**config.mk**
```make
export PLATFORM = ihp-sg13g2
export DESIGN_NAME = fp_div_arbiter
export DESIGN_NICKNAME = d
export VERILOG_FILES = /design/src/rtl/fpu_pkg.sv /design/src/rtl/fp_div_core.sv /design/src/rtl/fp_div_arbiter.sv
export SDC_FILE = /design/constraint.sdc
export NUM_CORES = 1
export LEC_CHECK = 0
export ABC_AREA = 1
export BUFFER_PORTS_ARGS = -buffer_cell sg13g2_buf_2
export CAP_MARGIN = 20
export CORE_UTILIZATION = 61
export CTS_CLUSTER_DIAMETER = 60
export DETAILED_ROUTE_END_ITERATION = 10
export GPL_TIMING_DRIVEN = 0
export HOLD_SLACK_MARGIN = 0.1
export PLACE_DENSITY = 0.83
export SYNTH_ARGS = -nofsm -noshare
export SYNTH_HDL_FRONTEND = slang
export SYNTH_SLANG_ARGS = --single-unit
```
**constraint.sdc**
```tcl
create_clock -name clk -period 5.35 [get_ports clk]
set_input_delay 0.535 -clock clk [delete_from_list [all_inputs] [get_ports clk]]
set_output_delay 0.535 -clock clk [all_outputs]
set_load 0.01 [all_outputs]
```
**src/rtl/fpu_pkg.sv**
```systemverilog
// Shared fp32 types, constants and the arbiter state encoding.
package fpu_pkg;

  localparam int unsigned FP_W        = 32;
  localparam logic [31:0] FP_QNAN     = 32'hFFFFFFFF;
  localparam logic [7:0]  FP_EXP_INF  = 8'hFF;
  localparam logic [7:0]  FP_EXP_BIAS = 8'd127;

  typedef struct packed {
    logic        sign;
    logic [7:0]  exp;
    logic [22:0] mant;
  } fp32_t;

  typedef enum logic [1:0] {
    ST_IDLE = 2'd0,
    ST_WAIT = 2'd1,
    ST_RESP = 2'd2
  } arb_state_e;

  typedef struct packed {
    logic        hit;
    logic [31:0] value;
  } fp_special_t;

  // Operand pairs that resolve without the divider; subnormals count as zero.
  function automatic fp_special_t fp_div_special(input fp32_t a, input fp32_t b);
    fp_special_t r;
    logic s, a_zero, b_zero, a_inf, b_inf, a_nan, b_nan;
    s      = a.sign ^ b.sign;
    a_zero = (a.exp == 8'd0);
    b_zero = (b.exp == 8'd0);
    a_inf  = (a.exp == FP_EXP_INF) && (a.mant == 23'd0);
    b_inf  = (b.exp == FP_EXP_INF) && (b.mant == 23'd0);
    a_nan  = (a.exp == FP_EXP_INF) && (a.mant != 23'd0);
    b_nan  = (b.exp == FP_EXP_INF) && (b.mant != 23'd0);
    r.hit  = 1'b1;
    if (a_nan || b_nan || (a_zero && b_zero) || (a_inf && b_inf)) begin
      r.value = FP_QNAN;
    end else if (a_zero) begin
      r.value = 32'd0;
    end else if (a_inf || b_zero) begin
      r.value = {s, FP_EXP_INF, 23'd0};
    end else if (b_inf) begin
      r.value = {s, 31'd0};
    end else begin
      r.hit   = 1'b0;
      r.value = 32'd0;
    end
    return r;
  endfunction

endpackage

```
**src/rtl/fp_div_core.sv**
```systemverilog
// Fixed-latency iterative fp32 divider for finite, nonzero, normal operands.
// done pulses exactly DIV_CYCLES cycles after start (DIV_CYCLES >= 3).
module fp_div_core #(
  parameter int unsigned DIV_CYCLES = 24
) (
  input  logic        clk,
  input  logic        rst,
  input  logic        start,
  input  logic [31:0] a,
  input  logic [31:0] b,
  output logic        done,
  output logic [31:0] result
);
  import fpu_pkg::*;

  localparam int unsigned FRAC_BITS = 25;
  localparam int unsigned ITER_CYC  = (DIV_CYCLES > 2) ? DIV_CYCLES - 2 : 1;
  localparam int unsigned STEPS     = (FRAC_BITS + ITER_CYC - 1) / ITER_CYC;
  localparam int unsigned CNT_W     = $clog2(DIV_CYCLES + 1);

  fp32_t              fa, fb;
  logic [23:0]        ma, mb;
  logic               ma_ge;
  logic               active_q, done_q, sign_q;
  logic [CNT_W-1:0]   cnt_q;
  logic [4:0]         bits_q, bits_n;
  logic [24:0]        rem_q, rem_n;
  logic [25:0]        quo_q, quo_n, sh;
  logic [23:0]        mb_q;
  logic [9:0]         exp_q, exp_n, exp_r;
  logic               norm, guard, sticky;
  logic [23:0]        mant;
  logic [24:0]        rnd;
  logic [22:0]        mant_r;
  logic [31:0]        res_c, result_q;

  assign fa    = fp32_t'(a);
  assign fb    = fp32_t'(b);
  assign ma    = {1'b1, fa.mant};
  assign mb    = {1'b1, fb.mant};
  assign ma_ge = (ma >= mb);

  // STEPS restoring-division quotient bits per cycle until all fraction bits are done
  always_comb begin
    rem_n  = rem_q;
    quo_n  = quo_q;
    bits_n = bits_q;
    sh     = '0;
    for (int unsigned i = 0; i < STEPS; i++) begin
      if (bits_n != 5'd0) begin
        sh = {rem_n, 1'b0};
        if (sh >= {2'b00, mb_q}) begin
          rem_n = 25'(sh - {2'b00, mb_q});
          quo_n = {quo_n[24:0], 1'b1};
        end else begin
          rem_n = 25'(sh);
          quo_n = {quo_n[24:0], 1'b0};
        end
        bits_n = bits_n - 5'd1;
      end
    end
  end

  // Normalise, round to nearest even, saturate to inf or flush to zero
  always_comb begin
    norm   = quo_q[25];
    mant   = norm ? quo_q[25:2] : quo_q[24:1];
    guard  = norm ? quo_q[1] : quo_q[0];
    sticky = (norm & quo_q[0]) | (rem_q != 25'd0);
    exp_n  = norm ? exp_q : exp_q - 10'd1;
    rnd    = {1'b0, mant} + {24'd0, guard & (sticky | mant[0])};
    exp_r  = rnd[24] ? exp_n + 10'd1 : exp_n;
    mant_r = rnd[24] ? rnd[23:1] : rnd[22:0];
    if ($signed(exp_r) >= 10'sd255) begin
      res_c = {sign_q, FP_EXP_INF, 23'd0};
    end else if ($signed(exp_r) <= 10'sd0) begin
      res_c = {sign_q, 31'd0};
    end else begin
      res_c = {sign_q, exp_r[7:0], mant_r};
    end
  end

  // Operand load, iteration countdown and done/result registers
  always_ff @(posedge clk or posedge rst) begin
    if (rst) begin
      active_q <= 1'b0;
      done_q   <= 1'b0;
      sign_q   <= 1'b0;
      cnt_q    <= '0;
      bits_q   <= '0;
      rem_q    <= '0;
      quo_q    <= '0;
      mb_q     <= '0;
      exp_q    <= '0;
      result_q <= '0;
    end else begin
      done_q <= 1'b0;
      if (start) begin
        active_q <= 1'b1;
        cnt_q    <= CNT_W'(DIV_CYCLES - 1);
        bits_q   <= 5'(FRAC_BITS);
        rem_q    <= ma_ge ? 25'(ma - mb) : 25'(ma);
        quo_q    <= 26'(ma_ge);
        mb_q     <= mb;
        exp_q    <= 10'(fa.exp) - 10'(fb.exp) + 10'(FP_EXP_BIAS);
        sign_q   <= fa.sign ^ fb.sign;
      end else if (active_q) begin
        cnt_q  <= cnt_q - CNT_W'(1);
        rem_q  <= rem_n;
        quo_q  <= quo_n;
        bits_q <= bits_n;
        if (cnt_q == CNT_W'(1)) begin
          done_q   <= 1'b1;
          result_q <= res_c;
          active_q <= 1'b0;
        end
      end
    end
  end

  assign done   = done_q;
  assign result = result_q;

endmodule

```
**src/rtl/fp_div_arbiter.sv**
```systemverilog
// Two-requester round-robin front end sharing one fp32 divider, one op in flight.
module fp_div_arbiter #(
  parameter int unsigned DIV_CYCLES = 24
) (
  input  logic        clk,
  input  logic        rst,
  input  logic [1:0]  req_valid,
  output logic [1:0]  req_ready,
  input  logic [63:0] req_a,
  input  logic [63:0] req_b,
  output logic [1:0]  rsp_valid,
  input  logic [1:0]  rsp_ready,
  output logic [63:0] rsp_data,
  output logic        busy
);
  import fpu_pkg::*;

  arb_state_e  state_q;
  logic        gnt_q, last_q, start_q, rsp_vld_q;
  logic [31:0] a_q, b_q, res_q;
  logic        grant_d;
  logic [31:0] a_d, b_d;
  fp_special_t spec_d;
  logic        core_done;
  logic [31:0] core_result;

  // Round-robin pick (ties go to the requester not served last) and operand mux
  always_comb begin
    grant_d = req_valid[1];
    if (req_valid == 2'b11) grant_d = ~last_q;
    a_d    = grant_d ? req_a[63:32] : req_a[31:0];
    b_d    = grant_d ? req_b[63:32] : req_b[31:0];
    spec_d = fp_div_special(fp32_t'(a_d), fp32_t'(b_d));
  end

  assign req_ready = (!rst && (state_q == ST_IDLE) && (|req_valid)) ?
                     (grant_d ? 2'b10 : 2'b01) : 2'b00;
  assign rsp_valid = {gnt_q & rsp_vld_q, ~gnt_q & rsp_vld_q};
  assign rsp_data  = gnt_q ? {res_q, 32'd0} : {32'd0, res_q};
  assign busy      = (state_q != ST_IDLE);

  // Accept / wait-for-core / hold-response state machine
  always_ff @(posedge clk or posedge rst) begin
    if (rst) begin
      state_q   <= ST_IDLE;
      gnt_q     <= 1'b0;
      last_q    <= 1'b1;
      start_q   <= 1'b0;
      rsp_vld_q <= 1'b0;
      a_q       <= '0;
      b_q       <= '0;
      res_q     <= '0;
    end else begin
      start_q <= 1'b0;
      case (state_q)
        ST_IDLE: begin
          if (|req_valid) begin
            gnt_q  <= grant_d;
            last_q <= grant_d;
            a_q    <= a_d;
            b_q    <= b_d;
            if (spec_d.hit) begin
              res_q     <= spec_d.value;
              rsp_vld_q <= 1'b1;
              state_q   <= ST_RESP;
            end else begin
              start_q <= 1'b1;
              state_q <= ST_WAIT;
            end
          end
        end
        ST_WAIT: begin
          if (core_done) begin
            res_q     <= core_result;
            rsp_vld_q <= 1'b1;
            state_q   <= ST_RESP;
          end
        end
        ST_RESP: begin
          if (rsp_ready[gnt_q]) begin
            rsp_vld_q <= 1'b0;
            res_q     <= '0;
            state_q   <= ST_IDLE;
          end
        end
        default: state_q <= ST_IDLE;
      endcase
    end
  end

  fp_div_core #(
    .DIV_CYCLES(DIV_CYCLES)
  ) u_core (
    .clk    (clk),
    .rst    (rst),
    .start  (start_q),
    .a      (a_q),
    .b      (b_q),
    .done   (core_done),
    .result (core_result)
  );

endmodule
```
==> results by group, run 1 <==
Detailed routing
  – Drt wl/cell: 27.05 um
  – Via/cell ratio: 6.278
  – Number of routed nets with antenna violations: 0
  – Metal2 Routed Length: 37,660 um
  – DR top layer: Metal5
  – WL Metal4: 6566 um
  – First-pass iteration count of the detailed router: 5
  – Drt drc: 0
  – Routed via count: 17,887
  – 1st-iter DRT viols: 1,388
  – Metal3 WL: 32,790 um
  – Final wirelength: 77,050 um

Synthesis
  – Share of the synthesized area in the top cell type: 35.13%
  – Share of the yosys chip area belonging to registers: 35.13%
  – Unique masters post-synth: 40
  – Synth warnings: 1
  – Synthesized cell area: 32,360 sq um
  – Synth Register Bits: 232
  – Prevailing post-synth register cell: dfrbpq_1
  – Synth area leaders: dfrbpq_1 35%, o21ai_1 7.7%, nor2_1 6.5%
  – Post-Syn Area per Cell: 13.34 sq um
  – Post-synth top area cell: dfrbpq_1
  – Post-Syn Instances: 2,425
  – Net count after synthesis: 2,559

Worst setup path
  – Slowest Stage Delay on Critical Path: 0.21 ns
  – Worst path required time: 5.54 ns
  – Startpoint types: flip-flop
  – CP max FO: 8
  – Crit Path Category: reg2reg
  – CP max-delay cell: dfrbpq_1
  – CP arrival: 5.23 ns
  – Nature of the critical path endpoint: flip-flop
  – Worst R2R Setup Slack: 0.31 ns
  – Most used cell, CP: nand2_2
  – Cells on worst reg2reg path: 63
  – Crit Reg-Reg Endpoint: u_core.rem_q[6]
  – Critical R2R Launch: u_core.rem_q[0]

Placement
  – GPL Wtd Cong: 0.6351
  – Area after DPL: 35,280 sq um
  – I/O Buffers: 202
  – Post-DP HPWL: 62,810 um

STA
  – Final setup fails: 0
  – Max_slew headroom: 84.89%
  – Part of the cycle the worst path needs: 94.25%
  – Max Slew Vio Count: 0
  – Fin crit period: 5.042 ns
  – Tightest Pin Transition: 0.3789 ns
  – Clock Skew: 0.01004 ns
  – Max-fanout violation count: 0
  – Fmax: 0.1983 GHz
  – Final hold vios: 0

Layout
  – Layout cell share with drive strength beyond 1: 21.73%
  – Fin nets: 2,963
  – Diode count: 0
  – Final core occ: 72.13%
  – Area Overhead vs Synth: 16.24%
  – Post-route design area: 37,610 sq um
  – Commonest non-fill, non-tap cell in the layout: nor2_1
  – Commonest cells after routing, fill and taps aside: 286 x nor2_1, 275 x o21ai_1, 256 x inv_1

GRT
  – GRT overflow: 0
  – Initial antenna violation count: 0
  – Vias in the first global route: 17,094
  – Largest net degree at the start of global routing: 9
  – First-pass GRT wire length: 116,800 um
  – GRT Overall Usage: 14.01%

Pwr
  – Flop pwr share: 51.6%
  – Worst VDD drop: 2865 uV
  – Psw: 0.0008415 W
  – Pwr per Cell Area: 122.6 nW/um^2
  – Comb pwr share: 7.7%
  – Clock power share: 40.7%
  – Leakage: 1215 nW
  – Internal Pwr Total: 0.003768 W
  – Switching share of power: 18.25%

Min path
  – Hold wc startpoint: u_core.sign_q
  – HP Class: reg2reg
  – Hold Path Sink: u_core.sign_q
  – Hold depth: 2

Outcome
  – Outcome: finished clean

Floorplan
  – Row cnt: 60
  – Starting Density: 62.05%
  – I/O Pins: 203
  – Core area: 52,150 sq um
  – Die width: 265.3 um
  – Die area: 70,390 sq um
  – Die H: 265.3 um
  – Tap Cells: 0

Clock tree
  – Clk Latency, worst-skew pair: 0.31 ns
  – Clk slew on worst S/H paths: 0.03 ns
  – Clock buffer count from CTS: 44
  – H-Tree Depth: 3
  – CTS tree: built
  – CTS Sinks: 232
  – Clock root cell: buf_8
  – Clock buffer depth: 3

Flow run
  – Max-cap violations: 0
critical path, delay by kind of cell (launching register included):
kind            cells  cell delay, ns
compound gates      5            0.49
buf+inv            10            1.05
flops               1            0.21
simple gates       48            3.17
synth_stat cells, types with 45 or more instances:
library cell,instances
a21oi_1,176
a22oi_1,54
buf_1,100
buf_8,54
dfrbpq_1,232
inv_1,250
nand2_1,234
nand2_2,111
nand2b_1,119
nand3_1,45
nor2_1,288
nor2_2,54
o21ai_1,275
xnor2_1,66
final cells by class:
class / instances / area [sq um]
Clock inverter: 14 / 101.6
Sequential cell: 232 / 11370
Timing Repair Buffer: 358 / 3008
Buffer: 203 / 3063
Multi-Input combinational cell: 1698 / 16180
Clock buffer: 52 / 2119
Fill cell: 2400 / 14540
Inverter: 292 / 1769
flip-flops by register name (all words and copies together), names as in the netlist, 5 cells and up:
register and count:
u_core.mb_q 24, u_core.quo_q 26, res_q 32, u_core.exp_q 10, a_q 32, u_core.cnt_q 5
b_q 32, u_core.rem_q 25, u_core.result 32, u_core.bits_q 5
worst max-delay path by stage:
stage | from | endpoint | slack (ns)
after detailed placement | u_core.rem_q[0] | u_core.rem_q[15] | -0.07
final | u_core.rem_q[0] | u_core.rem_q[6] | 0.31
after floorplan | rst | a_q[0] | 0.68
after global routing | u_core.rem_q[0] | u_core.rem_q[17] | -0.002
after CTS | u_core.rem_q[1] | u_core.rem_q[6] | 0.04
after global placement | rst | u_core.rem_q[17] | -0.79
power groups by stage:
stage / clock network [W] / logic [W] / registers (W)
floorplan: 0 / 0.000219 / 0.00241
global placement: 0 / 0.000321 / 0.00243
detailed placement: 0 / 0.000348 / 0.00240
CTS: 0.00187 / 0.000351 / 0.00238
global route: 0.00194 / 0.000391 / 0.00238
finish: 0.00188 / 0.000357 / 0.00238
routing by layer:
layer   vias up  GRT usage, %
Metal5        -             0
Metal4       10         1.557
Metal3      896         21.53
Metal2     8194         34.35
Metal1     8787             -
repair_timing:
item	4_1_cts	5_1_grt
endpoints found under the setup margin	22	39
cloned	0	0
pin swaps	0	6
setup buffers	0	6
gates resized for setup	2	17
hold buffers	0	0
logic make-up after synthesis:
group | share of synthesized area [%]
buf+inv | 14.93
simple gates | 27.26
compound gates | 16.61
mux | 1.402
xor+xnor | 4.666
flops | 35.13
through the flow:
stage | TNS, ns | hold WS (ns) | power [W] | cells | setup slack, ns
floorplan | 0 | 0.2678 | 0.002627 | 2425 | 0.6825
detailed placement | -0.5754 | 0.2886 | 0.002744 | 2777 | -0.07172
global placement | -170.08 | 0.2829 | 0.002752 | 2627 | -0.7929
global route | -0.002367 | 0.3109 | 0.004714 | 2849 | -0.001534
CTS | 0 | 0.2974 | 0.004602 | 2843 | 0.03551
finish | 0 | 0.2981 | 0.004611 | 2849 | 0.3076
(Power assumes the default switching activity.)
==> run 2, diff against run 1 <==
SYNTH_HIERARCHICAL = 1   (was unset)
==> run 2 against run 1 <==
Maximum frequency is 1.3% lower. Via count grew 7.4%. Die area is 1.9% lower. Critical path depth down 6. Highest routed layer unchanged. Worst hold slack got worse by 0.0042 ns. Clock skew rose by 0.0013 ns. Sequential share of layout area is 0.32 points higher. Synthesized cell count up 7.0%. Flip-flop and latch count did not move. Design area decreased by 1.0%. Core utilization is 1.4 points higher. Largest cell class unchanged. Worst setup slack got worse by 0.065 ns.
==> results by group, run 2 <==
Floorplan
  – I/O Pins: 203 (unchanged)
  – Row cnt: 59 (-1.7%)
  – Die width: 262.7 um (-0.97%)
  – Tap Cells: 0 (unchanged)
  – Die H: 262.7 um (-0.97%)
  – Starting Density: 62.48% (+0.43 points)
  – Die area: 69,030 sq um (-1.9%)
  – Core area: 50,630 sq um (-2.9%)

Synthesis
  – Synth warnings: 4 (+3)
  – Net count after synthesis: 2,729 (+6.6%)
  – Simple-Gate Fraction of Synth Area: 32.70% (+5.4 points)
  – Largest family of logic cells by synthesized area: simple AND/OR/NAND/NOR gates
  – Share of the yosys chip area belonging to registers: 35.93% (+0.80 points)
  – Synthesized cell area: 31,640 sq um (-2.2%)
  – Post-synth top area cell: dfrbpq_1
  – Area fraction in compound gates after synthesis: 15.48% (-1.1 points)
  – Most numerous cell in the Yosys netlist: nand2_1
  – Prevailing post-synth register cell: dfrbpq_1
  – Share of the synthesized area in the top cell type: 35.93% (+0.80 points)
  – XOR/XNOR Fraction of Synth Area: 4.267% (-0.40 points)
  – Unique masters post-synth: 38 (-5.0%)
  – Post-Syn Area per Cell: 12.19 sq um (-8.6%)
  – Synth Register Bits: 232 (unchanged)
  – Post-Syn Instances: 2,595 (+7.0%)
  – Multiplexer share of the synthesized area: 0.9177% (-0.48 points)
  – Synth area leaders: dfrbpq_1 36%, nand2_1 12%, nor2_1 7.7%
  – Synth cell count leaders: 529 x nand2_1, 336 x nor2_1, 288 x inv_1

STA
  – Max-fanout violation count: 0 (unchanged)
  – Fin worst setup slack: 0.2425 ns (-0.06518 ns)
  – Fin crit period: 5.108 ns (+0.06518 ns)
  – Tightest Pin Transition: 0.4185 ns (+0.03960 ns)
  – Max_slew headroom: 83.31% (-1.6 points)
  – Final setup fails: 0 (unchanged)
  – Part of the cycle the worst path needs: 95.47% (+1.2 points)
  – Hold WS: 0.2938 ns (-0.004228 ns)
  – Fmax: 0.1958 GHz (-1.3%)
  – Unrepaired setup endpoints after global routing: yes
  – Final hold vios: 0 (unchanged)
  – Clock Skew: 0.01130 ns (+0.001259 ns)
  – Max Slew Vio Count: 0 (unchanged)

Layout
  – Diode count: 0 (unchanged)
  – Commonest cells after routing, fill and taps aside: 526 x nand2_1, 333 x nor2_1, 288 x inv_1
  – Filler cells: 2,407 (+0.29%)
  – Fin nets: 3,160 (+6.6%)
  – Layout cell share with drive strength beyond 1: 15.22% (-6.5 points)
  – Area Overhead vs Synth: 17.64%
  – Non-Filler Instances: 3,043 (+6.8%)
  – Commonest non-fill, non-tap cell in the layout: nand2_1

Detailed routing
  – First-pass iteration count of the detailed router: 5 (unchanged)
  – Number of routed nets with antenna violations: 0 (unchanged)
  – Drt drc: 0 (unchanged)
  – Final wirelength: 81,470 um (+5.7%)
  – Drt wl/cell: 26.77 um (-1.0%)
  – Via/cell ratio: 6.311 (+0.52%)
  – 1st-iter DRT viols: 1,644 (+18%)
  – Routed via count: 19,205 (+7.4%)

Worst setup path
  – Slowest Stage Delay on Critical Path: 0.23 ns (+0.02 ns)
  – CP max FO: 8 (unchanged)
  – Startpoint types: flip-flop
  – CP max-delay cell: dfrbpq_1
  – Critical R2R Launch: u_core/rem_q[0]
  – Worst R2R Setup Slack: 0.24 ns (-0.07 ns)
  – Nature of the critical path endpoint: flip-flop
  – CP arrival: 5.29 ns (+0.06 ns)
  – Crit Path Category: reg2reg
  – Crit Reg-Reg Endpoint: u_core/rem_q[2]
  – Cells on worst reg2reg path: 57 (-9.5%)
  – Worst path required time: 5.53 ns (about the same)
  – Most used cell, CP: nand2_2

GRT
  – Largest net degree at the start of global routing: 9 (unchanged)
  – GRT overflow: 0 (unchanged)
  – GRT Overall Usage: 15.12% (+1.1 points)
  – First-pass GRT wire length: 124,500 um (+6.5%)
  – Initial antenna violation count: 0 (unchanged)
  – Vias in the first global route: 18,213 (+6.5%)

Placement
  – I/O Buffers: 201 (-0.50%)
  – Post-DP HPWL: 65,940 um (+5.0%)
  – Placed cells: 2,950 (+6.2%)
  – GPL Wtd Cong: 0.6449 (+1.5%)
  – Dpl ws: -0.2844 ns (-0.2127 ns)

Clock tree
  – H-Tree Depth: 3 (unchanged)
  – Clock buffer depth: 3 (unchanged)
  – Hold Buf Count CTS: 0 (unchanged)
  – Clk Latency, worst-skew pair: 0.31 ns (about the same)
  – CTS Sinks: 232 (unchanged)
  – Clock buffer count from CTS: 44 (unchanged)
  – Clock root cell: buf_8
  – Clk slew on worst S/H paths: 0.03 ns (about the same)
  – CTS tree: built

Min path
  – HP Class: reg2reg
  – Hold depth: 2 (unchanged)
  – Hold Path Sink: u_core/result[14]
  – Hold wc startpoint: u_core/result[14]

Flow run
  – Max-cap violations: 0 (unchanged)

Outcome
  – Outcome: finished clean
## run 2: cell type report
| class | count | area [sq um] | share of cell area, % |
|---|---|---|---|
| timing repair buffer | 385 | 3241 | 8.707 |
| clock buffer | 54 | 2210 | 5.938 |
| buffer | 133 | 1598 | 4.295 |
| sequential | 232 | 11370 | 30.54 |
| multi-input combinational | 1914 | 16940 | 45.51 |
| clock inverter | 9 | 68.95 | 0.1853 |
| inverter | 316 | 1796 | 4.826 |
## run 2: metrics by stage
stage,cell area (sq um),setup TNS (ns),util (%)
floorplan,31640,0,-
detailed placement,34580,-1.736,68.29
global placement,33460,0,66.08
finish,37220,0,73.50
global route,37220,-1.298,73.50
CTS,36880,0,72.85
## run 2: critical path, delay by kind of cell, from the launching register on
family / cells / cell delay, ns
buffers and inverters: 7 / 0.62
AO/OA/AOI/OAI: 5 / 0.40
AND/OR/NAND/NOR: 45 / 3.76
flip-flops: 1 / 0.23
## run 2: kinds of logic after synthesis
group                  count (synthesis)
flip-flops                           232
buffers and inverters                449
multiplexers                          16
AO/OA/AOI/OAI                        520
XOR/XNOR                              93
AND/OR/NAND/NOR                     1285
## run 2: worst max-delay path by stage
stage | from | endpoint | depth (start not counted)
floorplan | u_core/quo_q[25] | u_core/result[0] | 69
global placement | u_core/rem_q[0] | u_core/rem_q[21] | 55
detailed placement | u_core/rem_q[1] | u_core/rem_q[2] | 54
CTS | u_core/quo_q[25] | u_core/result[5] | 68
global route | u_core/rem_q[0] | u_core/rem_q[2] | 57
finish | u_core/rem_q[0] | u_core/rem_q[2] | 57
## run 2: per-layer routing
metal | vias to the layer above | global-route usage (%) | routed length, um
Metal2 | 8865 | 36.85 | 37760
Metal1 | 9294 | - | -
Metal5 | - | 0 | 210
Metal4 | 20 | 0.9549 | 6958
Metal3 | 1026 | 24.03 | 36530
## run 2: repair_timing
item / CTS / global route
setup buffers: 3 / 27
gates resized for setup: 4 / 32
pin swaps: 1 / 13
endpoints found under the setup margin: 18 / 56
Power of run 2 is left out: the tool's default activity adds up to more than one toggle a clock period on the data nets, which glitch-free logic cannot reach.
==> run 3, diff against run 2 <==
BUFFER_PORTS_ARGS = unset   (was -buffer_cell sg13g2_buf_2)
CORE_UTILIZATION = 62   (was 61)
DONT_BUFFER_PORTS = 1   (was unset)
PLACE_DENSITY = 0.8   (was 0.83)
==> run 3 against run 2 <==
Clock skew down 0.0016 ns. Routed wire length down 5.2%. Register-to-register slack better by 0.03 ns. Critical endpoint unchanged.
==> results by group, run 3 (synthesis results as in run 2) <==
Clock tree
  – Clock buffer depth: 3 (unchanged)
  – Clk slew on worst S/H paths: 0.03 ns (about the same)
  – Clock root cell: buf_8
  – CTS Sinks: 232 (unchanged)
  – Clk Latency, worst-skew pair: 0.31 ns (about the same)
  – CTS tree: built
  – H-Tree Depth: 3 (unchanged)
  – Clock buffer count from CTS: 45 (+2.3%)
  – Hold Buf Count CTS: 0 (unchanged)

Placement
  – Post-DP HPWL: 62,380 um (-5.4%)
  – GPL Wtd Cong: 0.6310 (-2.2%)
  – I/O Buffers: 0 (-100%)
  – Placed cells: 2,748 (-6.8%)

Layout
  – Non-Filler Instances: 2,844 (-6.5%)
  – FF/Latch Area: 11,370 sq um (about the same)
  – Fin nets: 2,959 (-6.4%)
  – Area occupied by multi-input gates: 16,940 sq um (about the same)
  – Area Overhead vs Synth: 11.84%
  – Filler cells: 2,492 (+3.5%)
  – Commonest cells after routing, fill and taps aside: 527 x nand2_1, 330 x nor2_1, 288 x inv_1
  – Diode count: 0 (unchanged)
  – Commonest non-fill, non-tap cell in the layout: nand2_1
  – Layout cell share with drive strength beyond 1: 9.459% (-5.8 points)

Worst setup path
  – Slowest Stage Delay on Critical Path: 0.19 ns (-0.04 ns)
  – CP max-delay cell: dfrbpq_1
  – Most used cell, CP: nand2_2
  – CP max FO: 8 (unchanged)
  – Nature of the critical path endpoint: flip-flop
  – Critical R2R Launch: u_core/rem_q[1]
  – CP arrival: 5.27 ns (-0.02 ns)
  – Startpoint types: flip-flop
  – Setup crit start: u_core/rem_q[1]
  – Worst path required time: 5.54 ns (about the same)
  – Crit Path Category: reg2reg

STA
  – Max_slew headroom: 84.01% (+0.70 points)
  – Fin crit period: 5.081 ns (-0.02616 ns)
  – Tightest Pin Transition: 0.4009 ns (-0.01763 ns)
  – Fmax: 0.1968 GHz (+0.51%)
  – Max-fanout violation count: 0 (unchanged)
  – Clock Skew: 0.009683 ns (-0.001613 ns)
  – Part of the cycle the worst path needs: 94.98% (-0.49 points)
  – Max Slew Vio Count: 0 (unchanged)
  – Final setup fails: 0 (unchanged)
  – Final hold vios: 0 (unchanged)

Detailed routing
  – Drt wl/cell: 27.15 um (+1.4%)
  – Via/cell ratio: 6.396 (+1.3%)
  – Metal2 Routed Length: 36,960 um (-2.1%)
  – Routed via count: 18,190 (-5.3%)
  – Final wirelength: 77,220 um (-5.2%)
  – 1st-iter DRT viols: 1,550 (-5.7%)
  – Number of routed nets with antenna violations: 0 (unchanged)
  – WL Metal4: 5696 um (-18%)
  – First-pass iteration count of the detailed router: 5 (unchanged)
  – Metal3 WL: 34,460 um (-5.7%)
  – Drt drc: 0 (unchanged)

Floorplan
  – Tap Cells: 0 (unchanged)
  – I/O Pins: 203 (unchanged)
  – Die H: 260.9 um (-0.70%)
  – Core area: 50,310 sq um (-0.63%)
  – Die width: 260.9 um (-0.70%)
  – Row cnt: 59 (unchanged)
  – Die area: 68,060 sq um (-1.4%)
  – Starting Density: 62.88% (+0.40 points)

GRT
  – Vias in the first global route: 17,236 (-5.4%)
  – GRT Overall Usage: 14.46% (-0.66 points)
  – Initial antenna violation count: 0 (unchanged)
  – GRT overflow: 0 (unchanged)
  – Largest net degree at the start of global routing: 9 (unchanged)
  – First-pass GRT wire length: 117,200 um (-5.9%)

Flow run
  – Max-cap violations: 0 (unchanged)

Min path
  – Hold wc startpoint: u_core/result[19]
  – HP Class: reg2reg

Outcome
  – Outcome: finished clean
## run 3: final timing paths
path / end / slack (ns) / cells past startpoint
min in group asynchronous: u_core/mb_q[15] / 0.50 / 1
min: u_core/result[19] / 0.29 / 2
max reg2reg: u_core/rem_q[2] / 0.27 / 56
min reg2reg: u_core/result[19] / 0.29 / 2
max in group asynchronous: u_core/cnt_q[3] / 3.71 / 6
max: u_core/rem_q[2] / 0.27 / 56
## run 3: through the flow
stage	worst slack [ns]	hold WS, ns	setup TNS (ns)	utilization (%)	area [sq um]
detailed placement	-0.3667	0.2823	-3.173	65.08	32750
finish	0.2686	0.2878	0	70.32	35380
global route	-0.1173	0.3047	-2.584	70.32	35380
CTS	0.03734	0.2899	0	69.61	35020
floorplan	1.068	0.2665	0	-	31640
global placement	0.4815	0.2802	0	62.88	31640
## run 3: worst max-delay path, delay by kind of cell, from the launching register on
family	cells	cell delay [ns]
compound gates	4	0.35
xor+xnor	1	0.10
buf+inv	9	0.76
flops	1	0.19
simple gates	42	3.59
## run 3: what timing repair did
item	CTS	global route
setup buffers	1	29
resized for setup	6	40
pin swaps	0	17
setup endpoints to repair	33	56
## run 3: area by class of cell
cell class / count / share of cell area, %
multi-input combinational: 1914 / 47.87
timing repair buffer: 183 / 4.010
sequential: 232 / 32.14
clock buffer: 53 / 6.118
clock inverter: 13 / 0.2461
inverter: 316 / 5.097
buffer: 133 / 4.523
## run 3: metal layers
metal	up-vias	share of wire (%)	global-route usage (%)
Metal5	-	0.15	0
Metal4	11	7.4	0.5128
Metal3	862	45	23.07
Metal2	8419	48	35.54
Metal1	8898	-	-
Power of run 3 is left out for the same reason.
